===== src/rtl/chunked_serial_adder.sv =====
// Multi-cycle adder: S = A + B + Cin over WIDTH bits, CHUNK bits per clock, carry held in a register.
// Optional signed-overflow output V is built when SIGNED_OVF_EN is defined.
module chunked_serial_adder #(
  parameter int WIDTH = 16,
  parameter int CHUNK = 4
) (
  input  logic             clk,
  input  logic             rst,
  input  logic             start,
  input  logic [WIDTH-1:0] A,
  input  logic [WIDTH-1:0] B,
  input  logic             Cin,
  output logic             busy,
  output logic             done,
  output logic [WIDTH-1:0] S,
`ifdef SIGNED_OVF_EN
  output logic             V,
`endif
  output logic             Cout
);

  localparam int NCH = (CHUNK > 0) ? WIDTH / CHUNK : 1;
  localparam int CW  = (NCH > 1) ? $clog2(NCH) : 1;

  generate
    if (WIDTH < 1 || CHUNK < 1 || CHUNK > WIDTH || (WIDTH % CHUNK) != 0) begin : g_bad_params
      $error("chunked_serial_adder: illegal WIDTH/CHUNK combination");
    end
  endgenerate

  typedef enum logic [0:0] {ST_IDLE = 1'b0, ST_RUN = 1'b1} state_t;

  state_t            state_r, state_nxt_s;
  logic [WIDTH-1:0]  a_r, b_r, partial_r, s_r;
  logic [WIDTH-1:0]  partial_nxt_s;
  logic [CW-1:0]     cnt_r;
  logic              carry_r, busy_r, done_r, cout_r;
  logic [CHUNK-1:0]  a_chunk_s, b_chunk_s;
  logic [CHUNK:0]    sum_s;
  logic              last_s, accept_s, v_s;
  int                lo_s;

  function automatic logic [CHUNK:0] chunk_add(input logic [CHUNK-1:0] x,
                                               input logic [CHUNK-1:0] y,
                                               input logic             c);
    return {1'b0, x} + {1'b0, y} + {{CHUNK{1'b0}}, c};
  endfunction

  assign last_s   = (cnt_r == CW'(NCH - 1));
  assign accept_s = (state_r == ST_IDLE) && start;

  // State register
  always_ff @(posedge clk or posedge rst) begin
    if (rst) begin
      state_r <= ST_IDLE;
    end else begin
      state_r <= state_nxt_s;
    end
  end

  // Next-state logic
  always_comb begin
    state_nxt_s = state_r;
    case (state_r)
      ST_IDLE: begin
        if (start) state_nxt_s = ST_RUN;
        else       state_nxt_s = ST_IDLE;
      end
      ST_RUN: begin
        if (last_s) state_nxt_s = ST_IDLE;
        else        state_nxt_s = ST_RUN;
      end
      default: state_nxt_s = ST_IDLE;
    endcase
  end

  // Current chunk sum and partial result including this chunk
  always_comb begin
    lo_s          = int'(cnt_r) * CHUNK;
    a_chunk_s     = CHUNK'(a_r >> lo_s);
    b_chunk_s     = CHUNK'(b_r >> lo_s);
    sum_s         = chunk_add(a_chunk_s, b_chunk_s, carry_r);
    partial_nxt_s = partial_r;
    partial_nxt_s[lo_s +: CHUNK] = sum_s[CHUNK-1:0];
    // Carry into the MSB is recovered from the MSB sum bit of the last chunk.
    v_s = (a_chunk_s[CHUNK-1] ^ b_chunk_s[CHUNK-1] ^ sum_s[CHUNK-1]) ^ sum_s[CHUNK];
  end

  // Operand capture, chunk iteration and result registers
  always_ff @(posedge clk or posedge rst) begin
    if (rst) begin
      a_r       <= {WIDTH{1'b0}};
      b_r       <= {WIDTH{1'b0}};
      partial_r <= {WIDTH{1'b0}};
      s_r       <= {WIDTH{1'b0}};
      cnt_r     <= {CW{1'b0}};
      carry_r   <= 1'b0;
      busy_r    <= 1'b0;
      done_r    <= 1'b0;
      cout_r    <= 1'b0;
    end else begin
      done_r <= 1'b0;
      if (accept_s) begin
        a_r     <= A;
        b_r     <= B;
        carry_r <= Cin;
        cnt_r   <= {CW{1'b0}};
        busy_r  <= 1'b1;
      end else if (state_r == ST_RUN) begin
        partial_r <= partial_nxt_s;
        carry_r   <= sum_s[CHUNK];
        if (last_s) begin
          cnt_r  <= {CW{1'b0}};
          s_r    <= partial_nxt_s;
          cout_r <= sum_s[CHUNK];
          done_r <= 1'b1;
          busy_r <= 1'b0;
        end else begin
          cnt_r <= cnt_r + CW'(1);
        end
      end else begin
        busy_r <= 1'b0;
      end
    end
  end

`ifdef SIGNED_OVF_EN
  logic v_r;

  // Signed overflow flag, updated together with S/Cout
  always_ff @(posedge clk or posedge rst) begin
    if (rst) begin
      v_r <= 1'b0;
    end else if (state_r == ST_RUN && last_s) begin
      v_r <= v_s;
    end else begin
      v_r <= v_r;
    end
  end

  assign V = v_r;
`else
  logic unused_v_s;
  assign unused_v_s = v_s;
`endif

  assign busy = busy_r;
  assign done = done_r;
  assign S    = s_r;
  assign Cout = cout_r;

endmodule


===== config.mk =====
export PLATFORM = ihp-sg13g2
export DESIGN_NAME = chunked_serial_adder
export DESIGN_NICKNAME = d
export VERILOG_FILES = /design/src/rtl/chunked_serial_adder.sv
export SDC_FILE = /design/constraint.sdc
export NUM_CORES = 1
export LEC_CHECK = 0
export ABC_CLOCK_PERIOD_IN_PS = 2000
export BUFFER_PORTS_ARGS = -buffer_cell sg13g2_buf_1
export CORE_MARGIN = 20
export CORE_UTILIZATION = 50
export DETAILED_ROUTE_END_ITERATION = 10
export GPL_ROUTABILITY_DRIVEN = 0
export HOLD_SLACK_MARGIN = 0.12
export PLACE_DENSITY = 0.78
export SLEW_MARGIN = 20
export SYNTH_ARGS = -nofsm -noshare
export SYNTH_HDL_FRONTEND = slang
export SYNTH_SLANG_ARGS = --single-unit
export TNS_END_PERCENT = 30

===== constraint.sdc =====
create_clock -name clk -period 2 [get_ports clk]
set_clock_uncertainty 0.2 [all_clocks]
set_input_delay 0.4 -clock clk [delete_from_list [all_inputs] [get_ports clk]]
set_output_delay 0.4 -clock clk [all_outputs]
set_load 0.01 [all_outputs]

==> results by group, run 1 <==
Run status
  – Status: finished with violations
  – Violated checks: max-fanout violations

Placed design
  – Hpwl dp: 6.66 mm
  – Pre-CTS setup slack: 0.236 ns
  – # port buffers: 54

Clocking
  – Post-CTS Setup Bufs: 0
  – CTS tree: done
  – H-tree levels: 4
  – Clk slew on worst S/H paths: 0.03 ns
  – Clock Latency Late Sink: 0.33 ns
  – TritonCTS buffer count: 17
  – Post-CTS Hold Buffers: 52
  – Clock tree buffer depth: 2
  – Clock sink count: 67
  – Clock root buffer: buf_4
  – Post-CTS Resized: 0

Global routing
  – Largest net degree at the start of global routing: 17
  – Initial antenna violation count: 0
  – GRT Residual Overflow: 0
  – Global-route wire length before repair: 14.9 mm
  – GR Util All Layers: 6.42%
  – Vias in the first global route: 2,241

STA
  – Slew HR: 86.4%
  – Final setup violation count: 0
  – Final setup margin: 0.233 ns
  – Max-fanout violation count: 1
  – Setup TNS: 0 ns
  – Unrepaired setup endpoints after global routing: no
  – Smallest hold slack: 0.115 ns
  – Final period util: 88.4%
  – Fin crit period: 1.77 ns
  – Worst slew pin tran: 0.341 ns
  – Final Hold Fails: 0
  – Max Clk Rate: 566 MHz
  – Fin. max-slew vios: 0

Detailed routing
  – Metal3 wire len: 3.85 mm
  – DR WL/cell: 25.3 um
  – Top sig layer: Metal4
  – Routed vias/inst: 5.49
  – Metal4 WL: 127 um
  – Post-Route WL: 9.24 mm
  – First-pass DRT Iterations: 4
  – Routed Antenna Nets: 0
  – Vias post-DR: 2,005
  – Wire length on Metal2: 5.27 mm
  – DRC viols: 0
  – DRT iter0 DRCs: 74

Floorplanning
  – Die width: 144 um
  – Core Box Area: 10,200 um^2
  – Site Rows: 26
  – IO Pins: 55
  – Die height: 144 um
  – Tap cells: 0
  – Initial Utilization: 53.2%
  – Die Area: 20,800 um^2

Critical path
  – Critical path type: reg2reg
  – CP max stage delay: 0.39 ns
  – Crit. End Element: flip-flop
  – CP arrival: 1.77 ns
  – R2R depth: 6
  – Crit-path cells: mux4_1 > xnor2_1 > nand2b_1 > nand2_2 > nor4_2 > o21ai_1
  – Critical-path maximum fanout: 8
  – WP data required: 2.00 ns
  – Crit start category: flip-flop
  – Slowest cell on crit path: dfrbpq_1

Yosys
  – #FFs+latches synth: 67
  – Seq/Total Area, Yosys: 60.3%
  – Synth unique cells: 28
  – Net count after synthesis: 252
  – Post-Synthesis Cell Area: 5450 um^2
  – Synth top area cells: dfrbpq_1, mux2_1, mux4_1, nand2_1, o21ai_1
  – Top_reg_cell synth: dfrbpq_1
  – Ys Warns: 1
  – Synth area leader: dfrbpq_1
  – Synth Area per Inst: 25.2 um^2
  – Share of the synthesized area in the top cell type: 60.3%
  – Post-synthesis instance total: 216

Finish
  – Fillers: 435
  – Share of cells above drive strength 1: 6.58%
  – Final net count: 390
  – Area growth from synthesis to layout: 30.4%
  – Diodes inserted: 0

Min path
  – Hold-critical path depth: 1
  – Hold crit path type: reg2reg

Flow run
  – Max-Cap Viols: 0
## cell type report
class | count | area (um^2) | area share (%)
repair buffers | 132 | 1440 | 20.2
clock buffers | 17 | 392 | 5.52
clock inverters | 13 | 70.8 | 0.996
inverters | 5 | 27.2 | 0.383
multi-input cells | 131 | 1890 | 26.7
flip-flops and latches | 67 | 3280 | 46.2
## worst max-delay path, delay by kind of cell, from the launching register on
family / cells / cell delay (ns)
compound gates: 1 / 0.11
xor+xnor: 1 / 0.19
flops: 1 / 0.39
mux: 1 / 0.36
simple gates: 3 / 0.40
## layer usage
metal	global-route usage (%)	vias to the layer above
Metal4	0	0
Metal2	16.6	885
Metal1	-	1106
Metal5	0	-
Metal3	9.91	14
## worst paths after layout
kind | startpoint | to | slack [ns]
max in group asynchronous | rst | S[1] | 1.01
min | S[1] | S[1] | 0.11
min in group asynchronous | rst | a_r[15] | 0.27
min reg2reg | S[1] | S[1] | 0.11
max | cnt_r[0] | S[15] | 0.23
max reg2reg | cnt_r[0] | S[15] | 0.23
## flip-flops by register name, indices dropped and copies added (netlist names)
name and cells:
done 1, Cout 1, S 16, state_r 1, b_r 16, busy 1
cnt_r 2, carry_r 1, partial_r 12, a_r 16
## kinds of logic after synthesis
kind of cell | Yosys count | share of synthesized area [%]
buf+inv | 18 | 4.93
simple gates | 43 | 6.90
compound gates | 24 | 4.16
flops | 67 | 60.3
mux | 56 | 21.6
xor+xnor | 8 | 2.13
## through the flow
stage | util (%) | cell area, um^2 | instances
floorplan | - | 5450 | 216
global placement | 56.6 | 5790 | 283
detailed placement | 56.6 | 5790 | 283
CTS | 69.4 | 7100 | 365
global route | 69.4 | 7100 | 365
finish | 69.4 | 7100 | 365
## cells in the mapped netlist, drive strengths merged, types with 2 or more instances
library cell	count
a21o	2
a21oi	6
buf	13
dfrbpq	67
inv	5
mux2	48
mux4	8
nand2	21
nand2b	4
nand3	2
nor2	6
nor2b	2
o21ai	15
or2	2
xnor2	5
xor2	3
## layout by cell type (no fill, tap or decap), types with 3 or more instances in the layout
master and instances:
buf_1 77, dfrbpq_1 67, dlygate4sd3_1 52, mux2_1 48, nand2_1 19, inv_1 18, buf_8 16, o21ai_1 15
mux4_1 8, nor2_1 6, a21oi_1 6, xnor2_1 5, nand2b_1 4, xor2_1 3, buf_2 3
Power of run 1 is left out: the tool's default activity adds up to more than one toggle a clock period on the data nets, which glitch-free logic cannot reach.
==> inputs of run 2 (changes only) <==
--- a/config.mk
+++ b/config.mk
@@ -5,14 +5,13 @@
 export SDC_FILE = /design/constraint.sdc
 export NUM_CORES = 1
 export LEC_CHECK = 0
-export ABC_CLOCK_PERIOD_IN_PS = 2000
+export ABC_CLOCK_PERIOD_IN_PS = 2150
 export BUFFER_PORTS_ARGS = -buffer_cell sg13g2_buf_1
-export CORE_MARGIN = 20
-export CORE_UTILIZATION = 50
+export CORE_UTILIZATION = 59
 export DETAILED_ROUTE_END_ITERATION = 10
 export GPL_ROUTABILITY_DRIVEN = 0
 export HOLD_SLACK_MARGIN = 0.12
-export PLACE_DENSITY = 0.78
+export PLACE_DENSITY = 0.86
 export SLEW_MARGIN = 20
 export SYNTH_ARGS = -nofsm -noshare
 export SYNTH_HDL_FRONTEND = slang
==> constraint.sdc (replaced) <==
create_clock -name clk -period 2.15 [get_ports clk]
set_clock_uncertainty 0.2 [all_clocks]
set_input_delay 0.43 -clock clk [delete_from_list [all_inputs] [get_ports clk]]
set_output_delay 0.43 -clock clk [all_outputs]
set_load 0.01 [all_outputs]
==> run 2 against run 1 <==
The flow still finishes with violations (max-fanout violations); sequential share of layout area down 0.28 points; setup slack better by 0.037 ns; sequential cell count unchanged; global-route usage up 1.9 points; worst hold slack better by 0.0025 ns; die area down 18%.
==> results by group, run 2 (same netlist as run 1, synthesis figures left out) <==
Critical path
  – CP Capture Point: partial_r[11]
  – Reg2reg start: cnt_r[0]
  – Crit start category: flip-flop
  – Worst R2R Setup Slack: 0.27 ns (+0.04 ns)
  – Crit. End Element: flip-flop
  – CP arrival: 1.88 ns (+0.11 ns)
  – Critical-path maximum fanout: 8 (unchanged)
  – FF-to-FF End: partial_r[11]
  – Crit path from: cnt_r[0]
  – Critical path type: reg2reg
  – WP data required: 2.15 ns (+0.15 ns)
  – R2R depth: 7 (+1)

STA
  – Max Clk Rate: 532 MHz (-6.0%)
  – Worst slew pin tran: 0.340 ns (-0.000941 ns)
  – Final period util: 87.4% (-0.92 points)
  – Fin. max-slew vios: 0 (unchanged)
  – Final setup violation count: 0 (unchanged)
  – Setup TNS: 0 ns (unchanged)
  – Smallest hold slack: 0.117 ns (+0.00250 ns)
  – Slew HR: 86.5% (about the same)
  – Max-fanout violation count: 1 (unchanged)
  – Final Hold Fails: 0 (unchanged)
  – Fin crit period: 1.88 ns (+0.113 ns)
  – Unrepaired setup endpoints after global routing: no

Global routing
  – Initial antenna violation count: 0 (unchanged)
  – Vias in the first global route: 2,265 (+1.1%)
  – GR Util All Layers: 8.33% (+1.9 points)
  – Global-route wire length before repair: 15.4 mm (+3.4%)
  – GRT Residual Overflow: 0 (unchanged)
  – Largest net degree at the start of global routing: 17 (unchanged)

Floorplanning
  – Site Rows: 25 (-3.8%)
  – IO Pins: 55 (unchanged)
  – Die height: 131 um (-9.2%)
  – Core Box Area: 9030 um^2 (-12%)
  – Tap cells: 0 (unchanged)
  – Die width: 131 um (-9.2%)
  – Die Area: 17,200 um^2 (-18%)
  – Initial Utilization: 60.3% (+7.1 points)

Run status
  – Violated checks: max-fanout violations
  – Status: finished with violations

Clocking
  – Clock sink count: 67 (unchanged)
  – Clock tree buffer depth: 2 (unchanged)
  – Clock Latency Late Sink: 0.33 ns (about the same)
  – H-tree levels: 4 (unchanged)
  – Post-CTS Setup Bufs: 0 (unchanged)
  – TritonCTS buffer count: 17 (unchanged)
  – Clk slew on worst S/H paths: 0.03 ns (about the same)
  – CTS tree: done
  – Clock root buffer: buf_4

Detailed routing
  – Metal4 WL: 196 um (+54%)
  – Routed vias/inst: 5.69 (+3.6%)
  – First-pass DRT Iterations: 4 (unchanged)
  – DRC viols: 0 (unchanged)
  – Metal3 wire len: 3.77 mm (-2.0%)
  – Post-Route WL: 9.63 mm (+4.2%)
  – Wire length on Metal2: 5.67 mm (+7.6%)
  – DRT iter0 DRCs: 123 (+66%)
  – Routed Antenna Nets: 0 (unchanged)
  – Vias post-DR: 2,078 (+3.6%)
  – DR WL/cell: 26.4 um (+4.2%)

Placed design
  – # port buffers: 54 (unchanged)
  – Hpwl dp: 6.30 mm (-5.4%)

Finish
  – Final net count: 390 (unchanged)
  – Most frequent cells in the layout: buf_1, dfrbpq_1, dlygate4sd3_1
  – Multi-input logic area: 1890 um^2 (unchanged)
  – Share of cells above drive strength 1: 6.85% (+0.27 points)
  – Diodes inserted: 0 (unchanged)
  – Most common cell after layout, fill and taps aside: buf_1
  – Sequential Area: 3280 um^2 (unchanged)
  – Area growth from synthesis to layout: 31.2%
  – Fillers: 320 (-26%)

Min path
  – Hold crit path type: reg2reg

Flow run
  – Max-Cap Viols: 0 (unchanged)
==> run 2: cell count changes in the layout (fill, tap and decap cells not counted), sizes merged <==
cell         previous run  this run
buf                    97        94
dlygate4sd3            52        55
==> run 2: worst min path at each step <==
stage | from | end | slack (ns) | cells after the start
6_report | S[5] | S[5] | 0.12 | 1
2_1_floorplan | partial_r[10] | partial_r[10] | 0.06 | 2
3_3_place_gp | partial_r[10] | partial_r[10] | 0.07 | 2
5_1_grt | S[6] | S[6] | 0.13 | 1
4_1_cts | S[9] | S[9] | 0.12 | 1
3_5_place_dp | S[15] | S[15] | 0.08 | 2
==> run 2: critical path: stages (launching register included) <==
cell      delay (ns)
dfrbpq_1        0.27
buf_2           0.24
mux4_1          0.31
xnor2_1         0.21
nand2b_1        0.14
nand2_2         0.06
nor4_2          0.22
o21ai_1         0.11
==> run 2: layout make-up <==
cell class	instances	area share, %
timing repair buffer	132	20.7
clock buffer	17	5.49
clock inverter	13	0.990
multi-input combinational	131	26.5
inverter	5	0.381
sequential	67	45.9
==> run 2: per-layer routing <==
| layer | vias to the layer above | global-route usage, % | share of wire [%] |
|---|---|---|---|
| Metal1 | 1107 | - | - |
| Metal4 | 0 | 0 | 2.0 |
| Metal5 | - | 0 | 0 |
| Metal3 | 30 | 11.6 | 39 |
| Metal2 | 941 | 23.3 | 59 |
==> run 2: timing repair <==
action | 4_1_cts | 5_1_grt
resized for setup | 0 | 0
endpoints found under the hold margin | 51 | 0
hold buffers | 55 | 0
==> run 2: per-stage QoR <==
stage	instances	setup slack (ns)	area [um^2]	utilization (%)
2_1_floorplan	216	0.141	5450	-
3_3_place_gp	280	0.405	5780	64.1
3_5_place_dp	280	0.312	5780	64.1
4_1_cts	365	0.309	7150	79.2
5_1_grt	365	0.108	7150	79.2
6_report	365	0.270	7150	79.2
Power of run 2 is left out for the same reason.
==> inputs of run 3 (changes only) <==
--- a/config.mk
+++ b/config.mk
@@ -7,7 +7,9 @@
 export LEC_CHECK = 0
 export ABC_CLOCK_PERIOD_IN_PS = 2150
 export BUFFER_PORTS_ARGS = -buffer_cell sg13g2_buf_1
+export CORE_MARGIN = 22
 export CORE_UTILIZATION = 59
+export CTS_CLUSTER_SIZE = 5
 export DETAILED_ROUTE_END_ITERATION = 10
 export GPL_ROUTABILITY_DRIVEN = 0
 export HOLD_SLACK_MARGIN = 0.12
==> run 3 against run 2 <==
The run still ends with max-fanout violations unresolved; via count decreased by 2.9%; largest cell class unchanged; die area grew 14%; routed wire length shrank 1.8%; cell area hardly changed; critical path depth unchanged.
==> results by group, run 3 (same netlist as run 1, synthesis figures left out) <==
STA
  – Final period util: 88.1% (+0.66 points)
  – Max-fanout violation count: 1 (unchanged)
  – Worst slew pin tran: 0.321 ns (-0.0191 ns)
  – Final Hold Fails: 0 (unchanged)
  – Max Clk Rate: 528 MHz (-0.75%)
  – Unrepaired setup endpoints after global routing: no
  – Fin. max-slew vios: 0 (unchanged)
  – Slew HR: 87.2% (+0.76 points)
  – Final setup violation count: 0 (unchanged)
  – Setup TNS: 0 ns (unchanged)
  – Fin crit period: 1.89 ns (+0.0141 ns)

Clocking
  – H-tree levels: 4 (unchanged)
  – TritonCTS buffer count: 17 (unchanged)
  – Post-CTS Resized: 0 (unchanged)
  – Clock sink count: 67 (unchanged)
  – Clock Latency Late Sink: 0.33 ns (about the same)
  – Clock root buffer: buf_4
  – Clock tree buffer depth: 2 (unchanged)
  – CTS tree: done
  – Clk slew on worst S/H paths: 0.03 ns (about the same)

Floorplanning
  – Initial Utilization: 60.3% (unchanged)
  – Tap cells: 0 (unchanged)
  – Core Box Area: 9030 um^2 (unchanged)
  – Die height: 140 um (+6.9%)
  – Die Area: 19,600 um^2 (+14%)
  – IO Pins: 55 (unchanged)
  – Site Rows: 25 (unchanged)
  – Die width: 140 um (+6.9%)

Detailed routing
  – Routed vias/inst: 5.50 (-3.5%)
  – Vias post-DR: 2,017 (-2.9%)
  – DRT iter0 DRCs: 56 (-54%)
  – Routed Antenna Nets: 0 (unchanged)
  – DRC viols: 0 (unchanged)
  – DR WL/cell: 25.8 um (-2.4%)
  – Post-Route WL: 9.46 mm (-1.8%)
  – First-pass DRT Iterations: 4 (unchanged)

Global routing
  – Global-route wire length before repair: 15.1 mm (-2.0%)
  – Vias in the first global route: 2,264 (-0.044%)
  – GR Util All Layers: 7.01% (-1.3 points)
  – GRT Residual Overflow: 0 (unchanged)
  – Initial antenna violation count: 0 (unchanged)
  – Largest net degree at the start of global routing: 17 (unchanged)

Finish
  – Fillers: 308 (-3.8%)
  – Sequential Area: 3280 um^2 (unchanged)
  – Final net count: 392 (+0.51%)
  – Area growth from synthesis to layout: 31.2% (about the same)
  – Most frequent cells in the layout: buf_1, dfrbpq_1, dlygate4sd3_1
  – Multi-input logic area: 1890 um^2 (unchanged)
  – Share of cells above drive strength 1: 6.81% (-0.037 points)
  – Diodes inserted: 0 (unchanged)
  – Fin cells: 367 (+0.55%)
  – Most common cell after layout, fill and taps aside: buf_1

Critical path
  – Crit-path cells: buf_2 > mux4_1 > nor2_1 > or3_1 > a21oi_1 > nor4_2 > o21ai_1
  – Worst R2R Setup Slack: 0.26 ns (about the same)
  – Worst Path Buf+Inv: 1 (unchanged)
  – CP max stage delay: 0.32 ns (about the same)
  – Critical path type: reg2reg
  – WP data required: 2.15 ns (about the same)
  – CP arrival: 1.89 ns (about the same)
  – Slowest cell on crit path: mux4_1
  – Critical-path maximum fanout: 8 (unchanged)
  – Crit. End Element: flip-flop
  – CP delay by family, top: simple AND/OR/NAND/NOR gates
  – Crit start category: flip-flop

Placed design
  – # port buffers: 54 (unchanged)
  – Placed cells: 283 (+1.1%)
  – Hpwl dp: 6.48 mm (+2.9%)

Run status
  – Violated checks: max-fanout violations
  – Status: finished with violations

Flow run
  – Max-Cap Viols: 0 (unchanged)

Min path
  – Hold crit path type: reg2reg
## run 3: final cells by class
| type | instances | area share, % |
|---|---|---|
| Clock buffer | 17 | 5.49 |
| Clock inverter | 13 | 0.991 |
| Inverter | 5 | 0.381 |
| Multi-Input combinational cell | 131 | 26.5 |
| Sequential cell | 67 | 46.0 |
| Timing Repair Buffer | 134 | 20.7 |
## run 3: timing repair
item,in CTS,in global routing
setup buffers,0,0
endpoints found under the hold margin,51,0
hold buffers,54,0
## run 3: final timing paths
kind | start | end | cells after the start
max | cnt_r[0] | partial_r[7] | 7
min | S[0] | S[0] | 1
max reg2reg | cnt_r[0] | partial_r[7] | 7
min reg2reg | S[0] | S[0] | 1
max in group asynchronous | rst | busy | 4
min in group asynchronous | rst | partial_r[4] | 2
## run 3: metrics by stage
stage	hold WS, ns	worst slack, ns	cell area, um^2	util (%)
2_1_floorplan	0.0623	0.141	5450	-
3_3_place_gp	0.0712	0.420	5800	64.2
3_5_place_dp	0.0752	0.347	5800	64.2
4_1_cts	0.120	0.298	7140	79.1
5_1_grt	0.124	0.177	7140	79.1
6_report	0.115	0.256	7140	79.1
## run 3: routing by layer
metal	GRT usage [%]	wire, um
Metal2	18.6	5550
Metal3	10.5	3840
Metal4	0	61
Metal5	0	0
## run 3: worst reg2reg max path: stages, from the launching register on
cell and delay (ns):
dfrbpq_1 0.26, buf_2 0.23, mux4_1 0.32, nor2_1 0.13, or3_1 0.18, a21oi_1 0.10, nor4_2 0.24, o21ai_1 0.11
Power of run 3 is left out for the same reason.
